This run uses the ASAP7 PDK with modified .lib files. The gates' delay, capacitance and power values were changed, so the results differ from those of the original ASAP7. The other PDK files (.lef, .gds, wire RC) are unchanged.

File: src/rtl/keypad_entry.sv
// 4x4 matrix keypad scanner: column drive, debounce FSM and 4-digit hex entry register.
// Optional two-flop row synchronizer enabled by defining KEYPAD_SYNC_EN.
module keypad_entry #(
  parameter int SCAN_DIV = 1000,
  parameter int DEBOUNCE = 4
) (
  input  logic        clk,
  input  logic        rst_n,
  input  logic [3:0]  row,
  input  logic        clr,
  output logic [3:0]  col,
  output logic [15:0] data,
  output logic [3:0]  key_code,
  output logic        key_valid
);

  localparam int DIV_W = (SCAN_DIV > 1) ? $clog2(SCAN_DIV) : 1;
  localparam int CNT_W = $clog2(DEBOUNCE + 1);
  localparam logic [DIV_W-1:0] DIV_MAX = DIV_W'(SCAN_DIV - 1);
  localparam logic [CNT_W-1:0] DEB_N   = CNT_W'(DEBOUNCE);

  typedef enum logic [1:0] {SCAN, DEB_PRESS, HELD, DEB_REL} state_t;

  state_t           state, state_n;
  logic [DIV_W-1:0] div;
  logic [CNT_W-1:0] cnt, cnt_n, cnt_inc;
  logic [1:0]       col_idx, col_idx_n;
  logic [1:0]       lat_row, lat_row_n;
  logic [1:0]       low_idx;
  logic [3:0]       row_s;
  logic [3:0]       code;
  logic             sample, any_low, lat_low, accept;

`ifdef KEYPAD_SYNC_EN
  logic [3:0] row_m, row_q;
  always_ff @(posedge clk or negedge rst_n) begin
    if (!rst_n) begin
      row_m <= 4'b1111;
      row_q <= 4'b1111;
    end else begin
      row_m <= row;
      row_q <= row_m;
    end
  end
  assign row_s = row_q;
`else
  assign row_s = row;
`endif

  assign sample = (div == DIV_MAX);

  always_ff @(posedge clk or negedge rst_n) begin
    if (!rst_n)      div <= '0;
    else if (sample) div <= '0;
    else             div <= div + 1'b1;
  end

  // Lowest-index low row wins when several rows are pulled down at once.
  always_comb begin
    low_idx = 2'd0;
    for (int i = 3; i >= 0; i--)
      if (!row_s[i]) low_idx = 2'(i);
  end

  assign any_low = ~&row_s;
  assign lat_low = ~row_s[lat_row];
  assign cnt_inc = cnt + 1'b1;

  always_ff @(posedge clk or negedge rst_n) begin
    if (!rst_n) begin
      state   <= SCAN;
      cnt     <= '0;
      col_idx <= 2'd0;
      lat_row <= 2'd0;
    end else begin
      state   <= state_n;
      cnt     <= cnt_n;
      col_idx <= col_idx_n;
      lat_row <= lat_row_n;
    end
  end

  always_comb begin
    state_n   = state;
    cnt_n     = cnt;
    col_idx_n = col_idx;
    lat_row_n = lat_row;
    accept    = 1'b0;
    if (sample) begin
      case (state)
        SCAN: begin
          if (any_low) begin
            lat_row_n = low_idx;
            cnt_n     = CNT_W'(1);
            state_n   = DEB_PRESS;
          end else begin
            col_idx_n = col_idx + 2'd1;
          end
        end
        DEB_PRESS: begin
          if (lat_low) begin
            cnt_n = cnt_inc;
            if (cnt_inc == DEB_N) begin
              accept  = 1'b1;
              state_n = HELD;
            end
          end else begin
            cnt_n     = '0;
            col_idx_n = col_idx + 2'd1;
            state_n   = SCAN;
          end
        end
        HELD: begin
          if (!lat_low) begin
            cnt_n   = CNT_W'(1);
            state_n = DEB_REL;
          end
        end
        DEB_REL: begin
          if (!lat_low) begin
            cnt_n = cnt_inc;
            if (cnt_inc == DEB_N) begin
              cnt_n     = '0;
              col_idx_n = col_idx + 2'd1;
              state_n   = SCAN;
            end
          end else begin
            cnt_n   = '0;
            state_n = HELD;
          end
        end
        default: state_n = SCAN;
      endcase
    end
  end

  function automatic logic [3:0] key_map(input logic [1:0] r, input logic [1:0] c);
    case ({r, c})
      4'b00_00: key_map = 4'h1;
      4'b00_01: key_map = 4'h2;
      4'b00_10: key_map = 4'h3;
      4'b00_11: key_map = 4'hA;
      4'b01_00: key_map = 4'h4;
      4'b01_01: key_map = 4'h5;
      4'b01_10: key_map = 4'h6;
      4'b01_11: key_map = 4'hB;
      4'b10_00: key_map = 4'h7;
      4'b10_01: key_map = 4'h8;
      4'b10_10: key_map = 4'h9;
      4'b10_11: key_map = 4'hC;
      4'b11_00: key_map = 4'hE;
      4'b11_01: key_map = 4'h0;
      4'b11_10: key_map = 4'hF;
      default:  key_map = 4'hD;
    endcase
  endfunction

  // col_idx is frozen outside SCAN, so it serves as the latched column.
  assign code = key_map(lat_row, col_idx);
  assign col  = ~(4'b0001 << col_idx);

  always_ff @(posedge clk or negedge rst_n) begin
    if (!rst_n) begin
      key_valid <= 1'b0;
      key_code  <= 4'h0;
      data      <= 16'h0000;
    end else begin
      key_valid <= accept;
      if (accept) key_code <= code;
      if (clr && accept) data <= {12'h000, code};
      else if (clr)      data <= 16'h0000;
      else if (accept)   data <= {data[11:0], code};
    end
  end

endmodule

File: config.mk
export PLATFORM = asap7
export DESIGN_NAME = keypad_entry
export DESIGN_NICKNAME = d
export VERILOG_FILES = /design/src/rtl/keypad_entry.sv
export SDC_FILE = /design/constraint.sdc
export NUM_CORES = 1
export LEC_CHECK = 0
export ABC_AREA = 0
export BC_NLDM_LIB_FILES = /design/modified/asap7sc7p5t_AO_RVT_FF_nldm_211120.lib /design/modified/asap7sc7p5t_INVBUF_RVT_FF_nldm_220122.lib /design/modified/asap7sc7p5t_OA_RVT_FF_nldm_211120.lib /design/modified/asap7sc7p5t_SIMPLE_RVT_FF_nldm_211120.lib /design/modified/asap7sc7p5t_SEQ_RVT_FF_nldm_220123.lib
export CAP_MARGIN = 20
export CORE_ASPECT_RATIO = 1.1
export CORE_MARGIN = 2
export CORE_UTILIZATION = 63
export CORNER = BC
export DETAILED_ROUTE_END_ITERATION = 7
export DONT_BUFFER_PORTS = 1
export PLACE_DENSITY_LB_ADDON = 0.15
export SYNTH_ARGS = -nofsm -noshare
export SYNTH_HDL_FRONTEND = slang
export SYNTH_SLANG_ARGS = --single-unit
File: constraint.sdc
# times in ps, capacitances in fF
create_clock -name clk -period 188 [get_ports clk]
set_clock_uncertainty 10 [all_clocks]
set_input_delay 18.8 -clock clk [delete_from_list [all_inputs] [get_ports clk]]
set_output_delay 18.8 -clock clk [all_outputs]
set_load 0.5 [all_outputs]
File: asap7_excerpts/config.mk
# From asap7/config.mk (excerpt)
# The design's config.mk overrides what is set with ?=.
export DONT_USE_CELLS          = *x1p*_ASAP7* *xp*_ASAP7*
export DONT_USE_CELLS          += SDF* ICG*
export IO_PLACER_H             ?= M4
export IO_PLACER_V             ?= M5
export PLACE_DENSITY ?= 0.60
export MIN_ROUTING_LAYER       ?= M2
export MIN_CLK_ROUTING_LAYER   ?= M4
export MAX_ROUTING_LAYER       ?= M7
File: asap7_excerpts/tech.lef
# From asap7/lef/asap7_tech_1x_201209.lef (excerpt)
LAYER M1
  TYPE ROUTING ;
  DIRECTION VERTICAL ;
  PITCH 0.036 ;
  WIDTH 0.018 ;
END M1
LAYER M2
  TYPE ROUTING ;
  DIRECTION HORIZONTAL ;
  WIDTH 0.018 ;
  PITCH 0.045 0.036 ;
END M2
LAYER M3
  TYPE ROUTING ;
  DIRECTION VERTICAL ;
  PITCH 0.036 ;
  WIDTH 0.018 ;
END M3
LAYER M4
  TYPE ROUTING ;
  DIRECTION HORIZONTAL ;
  PITCH 0.048 ;
  WIDTH 0.024 ;
END M4
LAYER M5
  TYPE ROUTING ;
  DIRECTION VERTICAL ;
  PITCH 0.048 ;
  WIDTH 0.024 ;
END M5
LAYER M6
  TYPE ROUTING ;
  DIRECTION HORIZONTAL ;
  PITCH 0.064 ;
  WIDTH 0.032 ;
END M6
LAYER M7
  TYPE ROUTING ;
  DIRECTION VERTICAL ;
  PITCH 0.064 ;
  WIDTH 0.032 ;
  TYPE ROUTING ;
  DIRECTION VERTICAL ;
END M7
# From asap7/lef/asap7sc7p5t_28_R_1x_220121a.lef (excerpt)
SITE asap7sc7p5t
  CLASS CORE ;
  SIZE 0.054 BY 0.270 ;
END asap7sc7p5t
File: asap7_excerpts/setRC.tcl
# From asap7/setRC.tcl (excerpt)
# Resistance in kohm and capacitance in fF, per um of wire. Final timing uses extracted values instead.
set_layer_rc -layer M2 -resistance 4.62311E-02 -capacitance 1.84542E-01
set_layer_rc -layer M3 -resistance 3.63251E-02 -capacitance 1.53955E-01
set_layer_rc -layer M4 -resistance 2.03083E-02 -capacitance 1.89434E-01
set_layer_rc -layer M5 -resistance 1.93005E-02 -capacitance 1.71593E-01
set_layer_rc -layer M6 -resistance 1.18619E-02 -capacitance 1.76146E-01
set_layer_rc -layer M7 -resistance 1.25311E-02 -capacitance 1.47030E-01
set_wire_rc -signal -resistance 3.23151E-02 -capacitance 1.73323E-01
set_wire_rc -clock -resistance 5.13971E-02 -capacitance 1.44549E-01
File: asap7_excerpts/modified/cells.lib
/* Modified .lib (not the original ASAP7 values) */
/* An excerpt, not the whole library; the values are the modified ones that the flow read. It holds,
   for a selection of cell families, the type with the most total area after synthesis of the first
   run. Some cells of the worst setup path after layout of the first run are included. Delay tables
   are given for some arcs of that path, cut to the rows and columns near its slews and loads. Of an
   arc's conditions, only those that set its delay on the path are kept. Further tables are
   examples, with their first few index points only. All files have the units and conditions of the
   first. Other cells, attributes and tables are omitted. */
/* /design/modified/asap7sc7p5t_AO_RVT_FF_nldm_211120.lib (modified) */
library (asap7sc7p5t_AO_RVT_FF_nldm_211120) {
  delay_model : table_lookup;
  capacitive_load_unit (1,ff);
  leakage_power_unit : "1pW";
  time_unit : "1ps";
  voltage_unit : "1V";
  nom_voltage : 0.77;
  lu_table_template (delay_template_7x7_x1) {
    variable_1 : input_net_transition;
    variable_2 : total_output_net_capacitance;
  }
  cell (AO21x1_ASAP7_75t_R) {
    area : 0.08748;
    leakage_power () {
      value : 55.7703;
    }
    pin (Y) {
      direction : output;
      function : "(A1 * A2) + (B)";
      timing () {
        related_pin : "A1";
        timing_sense : positive_unate;
        timing_type : combinational;
        cell_rise (delay_template_7x7_x1) {
          index_1 ("5, 10, 20");
          index_2 ("0.72, 1.44");
          values ( \
            "10.4597, 12.3893", \
            "11.2044, 13.1372", \
            "12.4375, 14.4056" \
          );
        }
      }
    }
    pin (A1) {
      direction : input;
      capacitance : 0.582808;
      rise_capacitance : 0.582808;
      fall_capacitance : 0.574901;
    }
    pin (A2) {
      direction : input;
      capacitance : 0.596123;
      rise_capacitance : 0.596123;
      fall_capacitance : 0.595961;
    }
    pin (B) {
      direction : input;
      capacitance : 0.596395;
      rise_capacitance : 0.589209;
      fall_capacitance : 0.596395;
    }
  }
}
/* /design/modified/asap7sc7p5t_INVBUF_RVT_FF_nldm_220122.lib (modified) */
library (asap7sc7p5t_INVBUF_RVT_FF_nldm_211120) {
  lu_table_template (delay_template_7x7_x1) {
    variable_1 : input_net_transition;
    variable_2 : total_output_net_capacitance;
  }
  cell (BUFx2_ASAP7_75t_R) {
    area : 0.0729;
    pin (Y) {
      direction : output;
      function : "A";
      timing () {
        related_pin : "A";
        timing_sense : positive_unate;
        timing_type : combinational;
        cell_rise (delay_template_7x7_x1) {
          index_1 ("10, 20");
          index_2 ("1.44, 2.88, 5.76");
          values ( \
            "12.7938, 14.8469, 18.4991", \
            "15.2259, 17.2662, 20.9091" \
          );
        }
        cell_fall (delay_template_7x7_x1) {
          index_1 ("5, 10, 20");
          index_2 ("1.44, 2.88");
          values ( \
            "11.9216, 13.8889", \
            "13.3794, 15.3481", \
            "16.1612, 18.1377" \
          );
        }
      }
    }
    pin (A) {
      direction : input;
      capacitance : 0.421241;
      rise_capacitance : 0.421241;
      fall_capacitance : 0.420995;
    }
  }
  cell (BUFx6f_ASAP7_75t_R) {
    area : 0.1458;
    leakage_power () {
      value : 166.995;
    }
    pin (Y) {
      direction : output;
      function : "A";
    }
    pin (A) {
      direction : input;
      capacitance : 0.973207;
      rise_capacitance : 0.973207;
      fall_capacitance : 0.970623;
    }
  }
  cell (INVx1_ASAP7_75t_R) {
    area : 0.04374;
    leakage_power () {
      value : 12.7203;
    }
    pin (Y) {
      direction : output;
      function : "!A";
      timing () {
        related_pin : "A";
        timing_sense : negative_unate;
        timing_type : combinational;
        cell_rise (delay_template_7x7_x1) {
          index_1 ("5, 10");
          index_2 ("0.72, 1.44, 2.88");
          values ( \
            "2.93439, 4.05016, 6.235", \
            "3.76945, 5.00027, 7.17527" \
          );
        }
      }
    }
    pin (A) {
      direction : input;
      capacitance : 0.581159;
      rise_capacitance : 0.581126;
      fall_capacitance : 0.581159;
    }
  }
}
/* /design/modified/asap7sc7p5t_OA_RVT_FF_nldm_211120.lib (modified) */
library (asap7sc7p5t_OA_RVT_FF_nldm_211120) {
  lu_table_template (delay_template_7x7_x1) {
    variable_1 : input_net_transition;
    variable_2 : total_output_net_capacitance;
  }
  power_lut_template (power_template_7x7_x1) {
    variable_1 : input_transition_time;
    variable_2 : total_output_net_capacitance;
  }
  cell (OA211x2_ASAP7_75t_R) {
    area : 0.11664;
    leakage_power () {
      value : 50.5402;
    }
    pin (Y) {
      direction : output;
      function : "(A1 * B * C) + (A2 * B * C)";
      internal_power () {
        related_pin : "C";
        when : "(!A1 * A2 * B)";
        rise_power (power_template_7x7_x1) {
          index_1 ("5, 10");
          index_2 ("1.44, 2.88, 5.76");
          values ( \
            "0.278152, 0.285423, 0.296615", \
            "0.275572, 0.282598, 0.293886" \
          );
        }
      }
    }
    pin (A1) {
      direction : input;
      capacitance : 0.38964;
      rise_capacitance : 0.38638;
      fall_capacitance : 0.38964;
    }
    pin (A2) {
      direction : input;
      capacitance : 0.410702;
      rise_capacitance : 0.410448;
      fall_capacitance : 0.410702;
    }
    pin (B) {
      direction : input;
      capacitance : 0.314652;
      rise_capacitance : 0.314652;
      fall_capacitance : 0.30981;
    }
    pin (C) {
      direction : input;
      capacitance : 0.322028;
      rise_capacitance : 0.322028;
      fall_capacitance : 0.316182;
    }
  }
  cell (OAI21x1_ASAP7_75t_R) {
    area : 0.11664;
    pin (Y) {
      direction : output;
      function : "(!A1 * !A2) + (!B)";
      timing () {
        related_pin : "B";
        timing_sense : negative_unate;
        timing_type : combinational;
        when : "(!A1 * A2)";
        cell_rise (delay_template_7x7_x1) {
          index_1 ("5, 10, 20");
          index_2 ("0.72, 1.44");
          values ( \
            "4.01862, 4.93429", \
            "5.13562, 6.29897", \
            "6.6832, 8.26555" \
          );
        }
      }
    }
    pin (A1) {
      direction : input;
      capacitance : 0.892231;
      rise_capacitance : 0.892231;
      fall_capacitance : 0.881942;
    }
    pin (A2) {
      direction : input;
      capacitance : 0.776822;
      rise_capacitance : 0.775879;
      fall_capacitance : 0.776822;
    }
    pin (B) {
      direction : input;
      capacitance : 0.992801;
      rise_capacitance : 0.992354;
      fall_capacitance : 0.992801;
    }
  }
}
/* /design/modified/asap7sc7p5t_SIMPLE_RVT_FF_nldm_211120.lib (modified) */
library (asap7sc7p5t_SIMPLE_RVT_FF_nldm_250407) {
  lu_table_template (delay_template_7x7) {
    variable_1 : input_net_transition;
    variable_2 : total_output_net_capacitance;
  }
  power_lut_template (power_template_7x7) {
    variable_1 : input_transition_time;
    variable_2 : total_output_net_capacitance;
  }
  cell (AND2x2_ASAP7_75t_R) {
    area : 0.08748;
    cell_leakage_power : 74.0255;
    leakage_power () {
      value : 74.0255;
    }
    pin (Y) {
      direction : output;
      function : "(A * B)";
      timing () {
        related_pin : "A";
        timing_sense : positive_unate;
        timing_type : combinational;
        cell_rise (delay_template_7x7) {
          index_1 ("5, 10");
          index_2 ("1.44, 2.88");
          values ( \
            "7.91629, 9.2718", \
            "8.44468, 9.79889" \
          );
        }
      }
    }
    pin (A) {
      direction : input;
      capacitance : 0.486353;
      rise_capacitance : 0.486353;
      fall_capacitance : 0.476643;
    }
    pin (B) {
      direction : input;
      capacitance : 0.496229;
      rise_capacitance : 0.49548;
      fall_capacitance : 0.496229;
    }
  }
  cell (NAND2x1_ASAP7_75t_R) {
    area : 0.08748;
    cell_leakage_power : 28.4789;
    leakage_power () {
      value : 28.4789;
    }
    pin (Y) {
      direction : output;
      function : "(!A) + (!B)";
      timing () {
        related_pin : "A";
        timing_sense : negative_unate;
        timing_type : combinational;
        cell_rise (delay_template_7x7) {
          index_1 ("5, 10, 20");
          index_2 ("0.72, 1.44");
          values ( \
            "4.65296, 5.85432", \
            "5.63639, 6.84492", \
            "7.37658, 8.81454" \
          );
        }
      }
      internal_power () {
        related_pin : "B";
        rise_power (power_template_7x7) {
          index_1 ("5, 10");
          index_2 ("0.72, 1.44, 2.88");
          values ( \
            "0.370359, 0.404922, 0.436546", \
            "0.337789, 0.367776, 0.402655" \
          );
        }
      }
    }
    pin (A) {
      direction : input;
      capacitance : 1.0574;
      rise_capacitance : 1.0574;
      fall_capacitance : 1.0244;
    }
    pin (B) {
      direction : input;
      capacitance : 1.05894;
      rise_capacitance : 1.05736;
      fall_capacitance : 1.05894;
    }
  }
  cell (NOR2x1_ASAP7_75t_R) {
    area : 0.08748;
    cell_leakage_power : 31.6523;
    leakage_power () {
      value : 31.6523;
    }
    pin (Y) {
      direction : output;
      function : "(!A * !B)";
      timing () {
        related_pin : "A";
        timing_sense : negative_unate;
        timing_type : combinational;
        cell_rise (delay_template_7x7) {
          index_1 ("5, 10");
          index_2 ("0.72, 1.44");
          values ( \
            "5.14832, 6.5817", \
            "6.07307, 7.5522" \
          );
        }
      }
    }
    pin (A) {
      direction : input;
      capacitance : 0.99139;
      rise_capacitance : 0.958003;
      fall_capacitance : 0.99139;
    }
    pin (B) {
      direction : input;
      capacitance : 1.00481;
      rise_capacitance : 1.00481;
      fall_capacitance : 1.00303;
    }
  }
  cell (OR3x1_ASAP7_75t_R) {
    area : 0.08748;
    cell_leakage_power : 31.3069;
    leakage_power () {
      value : 31.3069;
    }
    pin (Y) {
      direction : output;
      function : "(A) + (B) + (C)";
      timing () {
        related_pin : "C";
        timing_sense : positive_unate;
        timing_type : combinational;
        cell_fall (delay_template_7x7) {
          index_1 ("20, 40");
          index_2 ("2.88, 5.76");
          values ( \
            "19.2388, 24.1181", \
            "21.0593, 26.0076" \
          );
        }
      }
    }
    pin (A) {
      direction : input;
      capacitance : 0.634084;
      rise_capacitance : 0.634084;
      fall_capacitance : 0.632893;
    }
    pin (B) {
      direction : input;
      capacitance : 0.594791;
      rise_capacitance : 0.583416;
      fall_capacitance : 0.594791;
    }
    pin (C) {
      direction : input;
      capacitance : 0.62688;
      rise_capacitance : 0.614168;
      fall_capacitance : 0.62688;
    }
  }
  cell (OR4x1_ASAP7_75t_R) {
    area : 0.10206;
    pin (Y) {
      direction : output;
      function : "(A) + (B) + (C) + (D)";
      timing () {
        related_pin : "C";
        timing_sense : positive_unate;
        timing_type : combinational;
        cell_fall (delay_template_7x7) {
          index_1 ("10, 20");
          index_2 ("0.72, 1.44, 2.88");
          values ( \
            "17.0969, 18.9905, 22.0989", \
            "18.2631, 20.1544, 23.263" \
          );
        }
      }
    }
    pin (A) {
      direction : input;
      capacitance : 0.637222;
      rise_capacitance : 0.637222;
      fall_capacitance : 0.635719;
    }
    pin (B) {
      direction : input;
      capacitance : 0.595236;
      rise_capacitance : 0.58408;
      fall_capacitance : 0.595236;
    }
    pin (C) {
      direction : input;
      capacitance : 0.593964;
      rise_capacitance : 0.581676;
      fall_capacitance : 0.593964;
    }
    pin (D) {
      direction : input;
      capacitance : 0.61153;
      rise_capacitance : 0.59817;
      fall_capacitance : 0.61153;
    }
  }
  cell (OR5x1_ASAP7_75t_R) {
    area : 0.11664;
    pin (Y) {
      direction : output;
      function : "(A) + (B) + (C) + (D) + (E)";
      timing () {
        related_pin : "C";
        timing_sense : positive_unate;
        timing_type : combinational;
        cell_fall (delay_template_7x7) {
          index_1 ("5, 10, 20");
          index_2 ("2.88, 5.76, 11.52, 23.04");
          values ( \
            "25.1257, 30.7316, 40.454, 58.459", \
            "25.7462, 31.3531, 41.0754, 59.0964", \
            "26.9273, 32.535, 42.2611, 60.2719" \
          );
        }
      }
    }
    pin (A) {
      direction : input;
      capacitance : 0.55032;
      rise_capacitance : 0.55032;
      fall_capacitance : 0.548473;
    }
    pin (B) {
      direction : input;
      capacitance : 0.506804;
      rise_capacitance : 0.495751;
      fall_capacitance : 0.506804;
    }
    pin (C) {
      direction : input;
      capacitance : 0.50486;
      rise_capacitance : 0.493271;
      fall_capacitance : 0.50486;
    }
    pin (D) {
      direction : input;
      capacitance : 0.505254;
      rise_capacitance : 0.492765;
      fall_capacitance : 0.505254;
    }
    pin (E) {
      direction : input;
      capacitance : 0.5448;
      rise_capacitance : 0.531515;
      fall_capacitance : 0.5448;
    }
  }
  cell (TIEHIx1_ASAP7_75t_R) {
    area : 0.04374;
    cell_leakage_power : 0.67458;
    leakage_power () {
      value : 0.67458;
    }
    pin (H) {
      direction : output;
      function : "1";
    }
  }
  cell (XOR2x2_ASAP7_75t_R) {
    area : 0.16038;
    cell_leakage_power : 91.4776;
    leakage_power () {
      value : 91.4776;
    }
    pin (Y) {
      direction : output;
      function : "(A * !B) + (!A * B)";
      timing () {
        related_pin : "A";
        timing_sense : non_unate;
        timing_type : combinational;
        cell_rise (delay_template_7x7) {
          index_1 ("5, 10, 20");
          index_2 ("1.44, 2.88, 5.76");
          values ( \
            "14.7867, 16.4416, 19.2587", \
            "15.7259, 17.3835, 20.2", \
            "17.3595, 19.0184, 21.8367" \
          );
        }
      }
    }
    pin (A) {
      direction : input;
      capacitance : 0.85641;
      rise_capacitance : 0.790098;
      fall_capacitance : 0.85641;
    }
    pin (B) {
      direction : input;
      capacitance : 0.930296;
      rise_capacitance : 0.930296;
      fall_capacitance : 0.924672;
    }
  }
}
/* /design/modified/asap7sc7p5t_SEQ_RVT_FF_nldm_220123.lib (modified) */
library (asap7sc7p5t_SEQ_RVT_FF_nldm_220123) {
  lu_table_template (delay_template_7x7) {
    variable_1 : input_net_transition;
    variable_2 : total_output_net_capacitance;
  }
  power_lut_template (passive_power_template_7x1) {
    variable_1 : input_transition_time;
  }
  cell (DFFASRHQNx1_ASAP7_75t_R) {
    area : 0.37908;
    leakage_power () {
      value : 101.056;
    }
    pin (QN) {
      direction : output;
      function : "IQN";
      timing () {
        related_pin : "CLK";
        timing_sense : non_unate;
        timing_type : rising_edge;
        cell_fall (delay_template_7x7) {
          index_1 ("20, 40");
          index_2 ("1.44, 2.88, 5.76, 11.52");
          values ( \
            "33.1327, 37.8133, 44.9402, 56.4342", \
            "36.2013, 40.8752, 48.0078, 59.5089" \
          );
        }
      }
    }
    pin (CLK) {
      direction : input;
      capacitance : 0.447805;
      rise_capacitance : 0.447805;
      fall_capacitance : 0.447633;
      internal_power () {
        when : "(!D * !RESETN * !SETN * !QN)";
        rise_power (passive_power_template_7x1) {
          index_1 ("5, 10");
          values ( \
            "0.458265, 0.451634" \
          );
        }
      }
    }
    pin (D) {
      direction : input;
      capacitance : 0.554852;
      rise_capacitance : 0.554852;
      fall_capacitance : 0.552255;
    }
    pin (RESETN) {
      direction : input;
      capacitance : 0.714589;
      rise_capacitance : 0.714589;
      fall_capacitance : 0.71227;
    }
    pin (SETN) {
      direction : input;
      capacitance : 1.03637;
      rise_capacitance : 1.03428;
      fall_capacitance : 1.03637;
    }
    ff (IQN,IQNN) {
      clear : "!SETN";
      clocked_on : "CLK";
      next_state : "!D";
      preset : "!RESETN";
    }
  }
}
Results with the modified .lib:
* After elaboration in Yosys (flattened, before gate mapping)
Memory sizes are Yosys's and may differ from the RTL's.
Cells that the tools add are included.
** Storage, ports and cells
- Register bits :: 40
- ROM bits :: 64
- Bits of input ports :: 7
- Output and inout bits :: 25
- Word-level logic and storage cells :: 70
- Memories :: 1
** Memory list
- (name not given) :: depth 16, bits a word 4, read ports 1, clocked after Yosys merged registers in 0, wr ports 0, RTL line 138 : case ({r, c})
** Cells by class
- $add $sub $neg :: 3
- Magnitude comparators :: 1
- Equal/unequal tests :: 13
- Shifts and indexed selects :: 1
- Muxes and demuxes :: 32
- Bitwise logic cells :: 2
- Reductions and logical operators :: 9
** Operator list (count)
- 2-to-1 mux 16 bit :: 3
- 2-to-1 mux 2 bit :: 14
- 2-to-1 mux 3 bit :: 5
- != test 2 bit, second input constant :: 6
- case mux 3 bit (4 select lines) :: 1
- adder 10 x 1 -> 10 bit, second input constant :: 1
- == test 10 bit, second input constant :: 1
- 2-to-1 mux 10 bit :: 1
- case mux 2 bit (4 select lines) :: 1
- != test 3 bit, second input constant :: 2
- case mux 2 bit (3 select lines) :: 1
- AND reduction 3 bit :: 2
- AND reduction 6 bit :: 1
- nonzero test 3 bit :: 2
- 2-to-1 mux 1 bit :: 5
- AND reduction 5 bit :: 1
- == test 2 bit, second input constant :: 2
- NOT 4 bit :: 1
- AND reduction 4 bit :: 1
- left shift 1 x 2 -> 4 bit, first input constant :: 1
- adder 3 x 1 -> 3 bit, second input constant :: 1
- == test 3 bit, second input constant :: 1
- less-than comparator 2 x 3 -> 1 bit, second input constant :: 1
- adder 2 x 1 -> 2 bit, second input constant :: 1
- other kinds (5) :: 5

* Longest topological paths before layout
Gate-level depths: netlist of the first run.
- Word-level depth :: 9
- Gate-level depth with buffers :: 11
- Depth with buffers taken out :: 6

* Least setup slack after synthesis of the first run
Ideal clock, no wire load.
- Path kind :: register -> register
- Start point :: register div[0]
- End point :: register data[10]
- Data arrival time :: 150.4 ps
- Setup slack :: 17.0 ps
- Stages on the path, launching flop included :: 9
- Path buffers :: 3
- Clock period less this slack :: 171.0 ps
- Cell sequence :: DFFASRHQNx1 -> OR3x1 -> OR5x1 -> NOR2x1 -> AND4x1 -> BUFx6f -> BUFx3 -> OA211x2 -> BUFx6f
** On the way
- Longest elaborated chain between the ends :: 4
- Elaborated cells on any way between the ends :: 5
- Those cells by class :: 1 x eq/ne; 2 x mux; 2 x reduce/logical
** RTL lines
- from (decl) :: RTL line 25 : logic [DIV_W-1:0] div;
- from (signal assigned) :: RTL line 55 : else div <= div + 1'b1;
- == test 10 bit * :: RTL line 50 : assign sample = (div == DIV_MAX);
- 2-to-1 mux 1 bit * :: RTL line 89 : if (sample) begin
- logical AND 1 bit :: RTL line 170 : if (clr && accept) data <= {12'h000, code};
- nonzero test 3 bit (no source line) / 2-to-1 mux 16 bit (equally long branches)
- to (signal assigned) :: RTL line 170
- to (signal assigned) :: RTL line 172 : else if (accept) data <= {data[11:0], code};
- to (decl) :: RTL line 12 : output logic [15:0] data,
Every way passes the cells marked *; elsewhere a longest branch is shown, timed or not.
A chain may end at the register's enable or synchronous reset.

* Worst setup path in the final report of the first run
- Start point :: register div[0]
- End point :: register lat_row[0]
** On the way
- Longest elaborated chain between the ends :: 2
** RTL lines
- == test 10 bit :: RTL line 50
- AND reduction 3 bit (no source line)
- to (signal assigned) :: RTL line 79 : lat_row <= lat_row_n;
- to (decl) :: RTL line 28 : logic [1:0] lat_row, lat_row_n;
No other way between the ends.

* The excerpt's cells in the synthesized netlist of the first run
** Cells by type
- DFFASRHQNx1 :: count 40, area of all instances 15.163 µm²
- NAND2x1 :: count 25, area of all instances 2.187 µm²
- OA211x2 :: count 18, area of all instances 2.100 µm²
- INVx1 :: count 34, area of all instances 1.487 µm²
- BUFx6f :: count 10, area of all instances 1.458 µm²
- AO21x1 :: count 10, area of all instances 0.875 µm²
- NOR2x1 :: count 10, area of all instances 0.875 µm²
- XOR2x2 :: count 5, area of all instances 0.802 µm²
- BUFx2 :: count 10, area of all instances 0.729 µm²
- AND2x2 :: count 8, area of all instances 0.700 µm²
- OAI21x1 :: count 6, area of all instances 0.700 µm²
- OR3x1 :: count 7, area of all instances 0.612 µm²
- OR5x1 :: count 4, area of all instances 0.467 µm²
- OR4x1 :: count 2, area of all instances 0.204 µm²
- TIEHIx1 :: count 1, area of all instances 0.044 µm²
- other types (13) :: count 37, area of all instances 4.097 µm²
- total :: count 227, area of all instances 32.499 µm²

* Worst setup path after layout of the first run, arc by arc
Loads are pin plus wire capacitance. Wire resistance can move a delay away from a plain table lookup.
** Start of the path
- Path kind :: register -> register
- Clock arrival at the launching flip-flop :: 31.7 ps
** Arc by arc
- DFFASRHQNx1 :: arc CLK to QN, edge in and out rise to fall, wire delay to the input 0.0 ps, input transition 21.9 ps, load capacitance 3.21 fF, arc delay 38.8 ps
- OR3x1 :: arc C to Y, edge in and out fall to fall, wire delay to the input 0.3 ps, input transition 21.6 ps, load capacitance 3.68 fF, arc delay 20.5 ps
- OR5x1 :: arc C to Y, edge in and out fall to fall, wire delay to the input 0.4 ps, input transition 15.9 ps, load capacitance 6.74 fF, arc delay 33.3 ps
- OR3x1 :: arc C to Y, edge in and out fall to fall, wire delay to the input 0.9 ps, input transition 28.8 ps, load capacitance 2.97 fF, arc delay 20.0 ps
- OR4x1 :: arc C to Y, edge in and out fall to fall, wire delay to the input 0.5 ps, input transition 13.7 ps, load capacitance 0.67 fF, arc delay 17.4 ps
- BUFx2 :: arc A to Y, edge in and out fall to fall, wire delay to the input 0.1 ps, input transition 6.3 ps, load capacitance 1.05 fF, arc delay 11.7 ps
- OAI21x1 :: arc B to Y, edge in and out fall to rise, wire delay to the input 0.1 ps, input transition 5.3 ps, load capacitance 0.46 fF, arc delay 3.8 ps
- BUFx2 :: arc A to Y, edge in and out rise to rise, wire delay to the input 0.0 ps, input transition 13.4 ps, load capacitance 0.67 fF, arc delay 12.5 ps
** End of the path
- Data arrival time :: 191.9 ps
- Data required time :: 200.9 ps
- Setup slack :: 9.0 ps

Results with the modified .lib:
==> metrics.txt, run 1 <==
register clock-pin slew on the reported worst setup and hold paths 22 ps; count of pins over their slew limit 0; number of placed instances, taps included about 300; asr flop ratio synth 1.00; data arrival at the endpoint of the critical path 192 ps; Sw Share 0.240; critical-path maximum fanout 9; final weighted congestion in routability-driven placement 0.547; die height 11.5 µm; row count 27; crit path launch type flop; final layout net count 270; final routed DRC violation total 0; Num Clock Sinks 40; post-CTS sizing 0; initial standard-cell utilization of the core 0.660; number of hold violations in the final report 0; highest-delay cell along the critical path DFFASRHQNx1; final std cells w/o fill 318; portion of the post-synthesis area used by sequential elements 0.467; Max Cap Viol 0; average footprint of a synthesized cell 0.143 µm²; Synth cell types 28; via-per-instance ratio 6.34; proportion of power drawn by combinational gates 0.083; wire length reported by the detailed router 513 µm; remaining number of nets flagged by the antenna check after routing 0; crit-path max cell delay 39 ps; endpoint type of the worst setup path flop; io pins 32; number of clock buffers inserted by TritonCTS 5; power share of the clock group 0.386; Setup Crit Path Kind flop to flop; total of flip-flops plus latches after synthesis 40; Longest Clk Path Bufs 2; antenna cells 0; Switching Power 0.000123 W; fraction of layout cells with a size suffix above 1 0.261; Buf+Inv Stages, Crit Path 2; Core Util, Final 0.711; Yosys warnings 1; Max rail drop VDD about 3.7 mV; Leak around 9.5 nW; power density over cell area 14,600 nW/µm²; Mapped Area ~32 µm²; fmax approximately 5600 MHz; portion of total power attributed to sequential cells 0.531; result of the run finished clean; signed area change from the synthesized netlist to the final layout 7.72%; min-delay worst type input pin to asynchronous set/reset pin; Core Region 49.2 µm²; overall power consumption 0.000512 W; Die Outline Area 125 µm²; H-Tree Depth 2; Worst Tran Pin Value 121 ps; clock tree root driver cell BUFx2; Pint 0.000389 W; critical-path cell list OR3x1 -> OR5x1 -> OR3x1 -> OR4x1 -> BUFx2 -> OAI21x1 -> BUFx2; relative slew slack 0.620; final worst path period share 0.952; required time reported for the critical path endpoint about 200 ps; final HPWL from detailed placement 375 µm; average detailed-routed wire length per instance 1.61 µm; TritonCTS clock tree built; cell count after synthesis 227; horizontal extent of the die roughly 11 µm; 1st-pass router iterations 2; Skew-Pair Late Insertion Delay 33 ps; routed via count 2,017; RSZ-0062 raised after global routing no; Post-synth top flop DFFASRHQNx1; GR Util All Layers 0.0508; wire length of the first global-routing pass 844 µm; Port Buffers 0; vias in the first global route 1,801; post-layout minimum cycle time 179 ps; total setup violations reported at the end of the flow 0; kind of cell with the highest combined delay on the critical path simple AND/OR/NAND/NOR gates; overall overflow remaining after global route 0; Setup Total Neg Slack 0 ps; worst hold slack 0.924 ps; First DRT Iteration DRCs 52; maximum number of pins on one net before global-route repair 41
[power groups by stage]
stage | clock (W) | combinational, W | sequential, W
6_report | 0.000197 | 0.0000427 | 0.000271
4_1_cts | 0.000199 | 0.0000421 | 0.000271
3_3_place_gp | 0 | 0.0000315 | 0.000280
5_1_grt | 0.000210 | 0.0000453 | 0.000271
3_5_place_dp | 0 | 0.0000315 | 0.000280
2_1_floorplan | 0 | 0.0000355 | 0.000279
[synth_stat cells, types with 3 or more instances]
library cell	number	area [µm²]
BUFx6f	10	1.46
OAI21x1	6	0.700
OR3x1	7	0.612
XOR2x2	5	0.802
BUFx2	10	0.729
OA21x2	8	0.816
DFFASRHQNx1	40	15.2
OR2x2	4	0.350
AND2x2	8	0.700
NAND2x1	25	2.19
INVx1	34	1.49
AND4x1	3	0.306
OR5x1	4	0.467
AO21x1	10	0.875
NOR2x1	10	0.875
BUFx3	5	0.437
AND3x1	6	0.525
OA211x2	18	2.10
[layout by cell type, fill, tap and decap left out, drive strengths merged]
master and n:
TIEHI 40, OA21 8, AOI22 2, INV 35, OA211 18, XNOR2 2, OAI21 6, XOR2 5
AND2 8, OR3 7, AOI21 2, OR2 4, OR4 2, AO221 1, NAND2 25, NOR2 10
AO22 1, OR5 4, AND3 6, NOR3 1, AO21 10, AND4 3, DFFASRHQN 40, AO32 1
BUF 23
[timing repair]
item | CTS | global route
hold buffers | 13 | 0
hold endpoints to repair | 59 | 0
setup buffers | 0 | 0
[final timing paths]
path	start	to	cells after the start	slack (ps)
max reg2reg	div[0]	lat_row[0]	7	9
max in group asynchronous	rst_n	div[7]	2	136
min reg2reg	div[0]	div[0]	0	18
min in group clk	row[2]	lat_row[0]	5	4
min	rst_n	data[11]	2	0.9
max	div[0]	lat_row[0]	7	9
[state kept, by name, indices dropped and copies added (netlist names)]
name       cells
cnt            3
col_idx        2
data          16
div           10
key_code       4
key_valid      1
lat_row        2
state          2
[metal layers]
layer | up-vias | GRT usage | routed length (µm)
M2 | 1115 | 0.113 | 198
M7 | - | 0 | 0
M1 | 761 | - | -
M4 | 20 | 0.0188 | 50
M5 | 0 | 0.0185 | 17
M6 | 0 | 0 | 0
M3 | 121 | 0.0982 | 246
[metrics by stage]
step,cell area (µm²),setup slack [ps]
final,35.0,9.03
after global routing,35.0,4.25
after CTS,35.0,10.3
after detailed placement,33.2,18.3
after global placement,33.2,19.7
after floorplan,34.2,17.0
[cell type report]
type                    count  area (µm²)
fillers                   263        14.2
inverters                  34        1.49
well taps                  54        1.57
clock buffers               7       0.787
repair buffers             16        1.27
clock inverters             1      0.0583
flip-flops and latches     40        15.2
tie cells                  40        1.75
multi-input cells         126        12.9
[kinds of logic after synthesis]
kind of cell | synth area share
DFF | 0.467
other | 0.00135
buffers and inverters | 0.135
and+or+nand+nor | 0.197
AOI/OAI and AO/OA | 0.166
xor gates and xnor gates | 0.0345
No activity file was read; power rests on OpenSTA's default activity.
==> run 2, diff against run 1 <==
- ABC_AREA: 0 -> 1
Results with the modified .lib:
==> metrics.txt, run 2 <==
RSZ-0062 raised after global routing no; cell count after synthesis 271; final worst path period share 0.937; power density over cell area 12,600 nW/µm²; sum of M4 wire segment lengths after detailed routing 65 µm; end of the worst register-to-register path data[6]; dominant cell by count in the synthesized netlist NAND2x1; clock tree root driver cell BUFx2; post-layout minimum cycle time 176 ps; average detailed-routed wire length per instance 1.56 µm; worst hold slack 3.71 ps; wire length of the first global-routing pass 1020 µm; final weighted congestion in routability-driven placement ~0.53; Mapped Area roughly 38 µm²; via-per-instance ratio around 6; final std cells w/o fill 382; Max rail drop VDD 4.42 mV; Core Region 57.5 µm²; Post-synth top flop DFFASRHQNx1; Buf+Inv Stages, Crit Path 3; GR Util All Layers 0.0553; row count 29; Skew-Pair Late Insertion Delay around 33 ps; vias in the first global route 2,148; kind of cell with the highest combined delay on the critical path simple AND/OR/NAND/NOR gates; signed area change from the synthesized netlist to the final layout 11.7%; M4 demand-to-capacity share in global routing 0.0235; count of cells along the worst register-to-register path 10; Synth cell types 25; data arrival at the endpoint of the critical path 189 ps; io pins 32; worst-case register-to-register setup slack ~12 ps; total of flip-flops plus latches after synthesis 40; routed via count 2,274; leading post-synthesis cells by cell area DFFASRHQNx1 (40%), NAND3x1 (15%), NAND2x1 (14%); most frequent standard cell in the layout excluding fill and tap cells NAND2x1; most frequent cells after synthesis NAND2x1 (61), INVx1 (47), DFFASRHQNx1 (40), NAND3x1 (35), AND3x1 (15); Yosys warnings 1; Die Outline Area 138 µm²; Core Util, Final 0.737; asr flop ratio synth 1.00; critical-path cell list INVx4 -> NAND2x1 -> NAND3x2 -> BUFx2 -> NAND2x2 -> NAND3x2 -> NOR2x2 -> BUFx3 -> NAND3x1 -> NAND2x1; 1st-pass router iterations 3; leading registers by flop count data (16), div (10), key_code (4); Leak 10.7 nW; Longest Clk Path Bufs 2; DR WL M3 309 µm; average footprint of a synthesized cell ~0.14 µm²; H-Tree Depth 2; portion of the post-synthesis area used by sequential elements 0.400; Setup Crit Path Kind flop to flop; Max Cap Viol 0; commonest non-fill, non-tap cells in the layout NAND2x1 (61), INVx1 (47), DFFASRHQNx1 (40), TIEHIx1 (40), NAND3x1 (35); fraction of layout cells with a size suffix above 1 0.157; maximum number of pins on one net before global-route repair 41; Port Buffers 0; hold worst-path end lat_row[1]; worst hold start row[0]; fill cell instance count of the final layout 318; number of clock buffers inserted by TritonCTS 5; die height around 12 µm; highest-delay cell along the critical path DFFASRHQNx1; post-CTS setup buffer count 0; GR peak layer M3; overall overflow remaining after global route 0; min-delay worst type input pin to flop; overall power consumption 0.000534 W; initial standard-cell utilization of the core 0.660; leading area contributor after synthesis DFFASRHQNx1; final routed DRC violation total 0; Setup Total Neg Slack 0 ps; horizontal extent of the die 11.4 µm; First DRT Iteration DRCs 83; endpoint type of the worst setup path flop; number of placed instances, taps included 363; result of the run finished clean; top register by number of flip-flops data; critical-path maximum fanout 15; flip-flop count of the largest register, all copies and words added 16; wire length reported by the detailed router 596 µm; Num Clock Sinks 40; count of pins over their slew limit 0; sum of routed wire segments on M2 206 µm; Worst Tran Pin Value around 110 ps; R2R Path Start lat_row[0]; TritonCTS clock tree built; required time reported for the critical path endpoint 201 ps; total setup violations reported at the end of the flow 0; fmax 5680 MHz; routing usage on M2 0.116; share of Yosys cell area claimed by the top area cell type 0.400; register clock-pin slew on the reported worst setup and hold paths 23 ps; number of hold violations in the final report 0; M3 capacity usage during global routing 0.117; crit-path max cell delay around 47 ps; final HPWL from detailed placement around 460 µm; relative slew slack 0.655; final layout net count 331; remaining number of nets flagged by the antenna check after routing 0; hold path cells 3; antenna cells 0; crit path launch type flop
-- run 2: cell count changes in the layout (fill, tap and decap cells not counted), sizes merged, moves of 3 or more --
cell / before / now
OAI21: 6 / 13
OA21: 8 / 3
INV: 35 / 49
AO21: 10 / 7
OR2: 4 / 1
NOR2: 10 / 14
NAND2: 25 / 63
NAND3: 0 / 38
OR3: 7 / 0
OR5: 4 / 0
OA211: 18 / 0
AND3: 6 / 15
-- run 2: worst max-delay path by stage --
| stage | from | end | slack (ps) | depth (start not counted) |
|---|---|---|---|---|
| final | lat_row[0] | data[6] | 12 | 10 |
| after floorplan | div[0] | data[10] | 48 | 8 |
| after CTS | lat_row[0] | data[6] | 14 | 10 |
| after detailed placement | lat_row[0] | data[6] | 29 | 9 |
| after global routing | lat_row[0] | data[6] | 5 | 10 |
| after global placement | lat_row[0] | data[14] | 32 | 9 |
-- run 2: report_power, final --
group	total (W)	internal [W]	switching, W
logic	0.0000419	0.0000129	0.0000290
clock network	0.000233	0.000136	0.0000966
registers	0.000259	0.000258	0.000000759
total	0.000534	0.000408	0.000126
-- run 2: area by class of cell --
class / count / area (µm²) / area share
multi-input combinational: 172 / 19.3 / 0.456
tie: 40 / 1.75 / 0.0413
inverter: 49 / 2.20 / 0.0520
clock buffer: 7 / 1.01 / 0.0237
timing repair buffer: 16 / 1.22 / 0.0289
sequential: 40 / 15.2 / 0.358
tap: 58 / 1.69 / 0.0399
-- run 2: logic make-up after synthesis --
kind of cell    synth area share
other cells              0.00115
flops                      0.400
compound gates            0.0711
xor+xnor                  0.0211
simple gates               0.417
buf+inv                   0.0895
-- run 2: worst register-to-register path, stage by stage (launching register included) --
cell,delay [ps]
DFFASRHQNx1,47
INVx4,8
NAND2x1,9
NAND3x2,5
BUFx2,16
NAND2x2,8
NAND3x2,7
NOR2x2,23
BUFx3,24
NAND3x1,5
NAND2x1,5
-- run 2: per-layer routing --
layer  vias up  part of all wire
M5           0             0.025
M2        1261              0.35
M1         897                 -
M7           -                 0
M6           0                 0
M3          96              0.52
M4          20              0.11
-- run 2: through the flow --
step	instance area [µm²]	setup WS (ps)
after global placement	40.5	31.7
final	42.4	11.9
after CTS	42.4	13.9
after global routing	42.4	5.15
after detailed placement	40.5	29.1
after floorplan	39.6	48.3
-- run 2: what timing repair did --
item,CTS,global route
hold endpoints to repair,52,0
gates resized for setup,0,0
setup endpoints to repair,0,0
hold buffers,12,0
==> run 3, diff against run 2 <==
==> constraint.sdc (replaced) <==
# times in ps, capacitances in fF
create_clock -name clk -period 188 [get_ports clk]
set_clock_uncertainty 10 [all_clocks]
set_input_delay 28.2 -clock clk [delete_from_list [all_inputs] [get_ports clk]]
set_output_delay 28.2 -clock clk [all_outputs]
set_load 0.5 [all_outputs]
Results with the modified .lib:
==> metrics.txt, run 3 (synthesis gave the netlist of run 2 again) <==
number of placed instances, taps included 363; endpoint type of the worst setup path flop; final weighted congestion in routability-driven placement about 0.53; min-delay worst type input pin to flop; Skew-Pair Late Insertion Delay roughly 33 ps; total setup violations reported at the end of the flow 0; design area 42.0 µm²; most frequent standard cell in the layout excluding fill and tap cells NAND2x1; final std cells w/o fill 376; remaining number of nets flagged by the antenna check after routing 0; H-Tree Depth 2; post-CTS setup buffer count 0; worst hold slack 0.0412 ps; Leak 10.6 nW; Setup Crit Path Kind flop to flop; top register by number of flip-flops data; post-layout minimum cycle time ~160 ps; fill cell instance count of the final layout 307; final layout net count 325; TritonCTS clock tree built; routed via count 2,254; final worst path period share 0.870; antenna cells 0; maximum number of pins on one net before global-route repair 41; average detailed-routed wire length per instance 1.57 µm; GR Util All Layers 0.0549; overall power consumption between 0.0005 and 0.0006 W; fraction of layout cells with a size suffix above 1 0.142; Num Clock Sinks 40; wire length of the first global-routing pass 1010 µm; result of the run finished clean; Max Cap Viol 0; RSZ-0062 raised after global routing no; Port Buffers 0; Worst Tran Pin Value between 100 and 150 ps; data arrival at the endpoint of the critical path 177 ps; Hold-fix buffers, CTS 5; required time reported for the critical path endpoint 201 ps; number of clock buffers inserted by TritonCTS 5; vias in the first global route 2,212; Max rail drop VDD 5.39 mV; flip-flop count of the largest register, all copies and words added 16; fmax 6110 MHz; wire length reported by the detailed router between 500 and 600 µm; Longest Clk Path Bufs 2; crit path launch type flop; post-CTS sizing 0; overall overflow remaining after global route 0; final routed DRC violation total 0; 1st-pass router iterations 4; row count 29; relative slew slack 0.608; commonest non-fill, non-tap cells in the layout NAND2x1 (61), INVx1 (47), DFFASRHQNx1 (40), TIEHIx1 (40), NAND3x1 (35); power density over cell area 12,700 nW/µm²; First DRT Iteration DRCs 58; via-per-instance ratio 5.99; leading registers by flop count data (16), div (10), key_code (4); Core Region between 50 and 60 µm²; register clock-pin slew on the reported worst setup and hold paths 23 ps; die height about 12 µm; horizontal extent of the die 11.4 µm; sequential cell area 15.2 µm²; Post-DP Area between 40 and 50 µm²; final HPWL from detailed placement 469 µm; Multi-input gate area 19.3 µm²; Die Outline Area 138 µm²; critical-path maximum fanout 15; signed area change from the synthesized netlist to the final layout 10.7%; io pins 32; number of hold violations in the final report 0; count of pins over their slew limit 0; Setup Total Neg Slack 0 ps; clock tree root driver cell BUFx2; initial standard-cell utilization of the core 0.660
==> run 3: cell types whose count changed in the layout (fill, tap and decap cells not counted) <==
cell	delta
BUFx3	-1
BUFx6f	+1
BUFx2	-6
==> run 3: path summary, 6_finish.rpt <==
path	start	slack (ps)	cells after the start	endpoint
hold reg to reg	div[0]	16	0	div[0]
setup reg to reg	lat_row[0]	24	9	data[14]
hold / removal	clr	0.04	3	data[15]
max in group asynchronous	rst_n	126	2	col_idx[0]
min in group asynchronous	rst_n	7	2	state[0]
setup / recovery	lat_row[0]	24	9	data[14]
==> run 3: power by group <==
part	internal [W]	total (W)	switching, W
logic	0.0000116	0.0000391	0.0000274
clock network	0.000136	0.000233	0.0000967
registers	0.000258	0.000259	0.000000735
total	0.000406	0.000531	0.000125
==> run 3: layer usage <==
metal | vias to the layer above | GRT usage | routed length, µm
M1 | 884 | - | -
M7 | - | 0 | 0
M4 | 21 | 0.0238 | 64
M6 | 0 | 0 | 0
M3 | 103 | 0.113 | 303
M5 | 0 | 0.0158 | 23
M2 | 1246 | 0.113 | 200
==> run 3: critical path, cell delays in order, from the launching register on <==
cell	delay (ps)
DFFASRHQNx1	47
INVx4	7
NAND2x1	9
NAND3x2	7
NAND2x2	8
NAND3x2	7
NOR2x2	23
BUFx3	21
NAND3x1	5
NAND2x1	5
==> run 3: stage by stage <==
| stage | util | setup slack (ps) |
|---|---|---|
| after global placement | 0.705 | 31.8 |
| after detailed placement | 0.705 | 29.0 |
| final | 0.730 | 24.4 |
| after CTS | 0.729 | 25.4 |
| after global routing | 0.730 | 18.1 |
| after floorplan | - | 48.3 |
==> run 3: area by class of cell <==
| class | count | area share |
|---|---|---|
| clock buffer | 7 | 0.0240 |
| inverter | 49 | 0.0524 |
| multi-input combinational | 172 | 0.460 |
| sequential | 40 | 0.361 |
| tap | 58 | 0.0403 |
| tie | 40 | 0.0417 |
| timing repair buffer | 10 | 0.0201 |
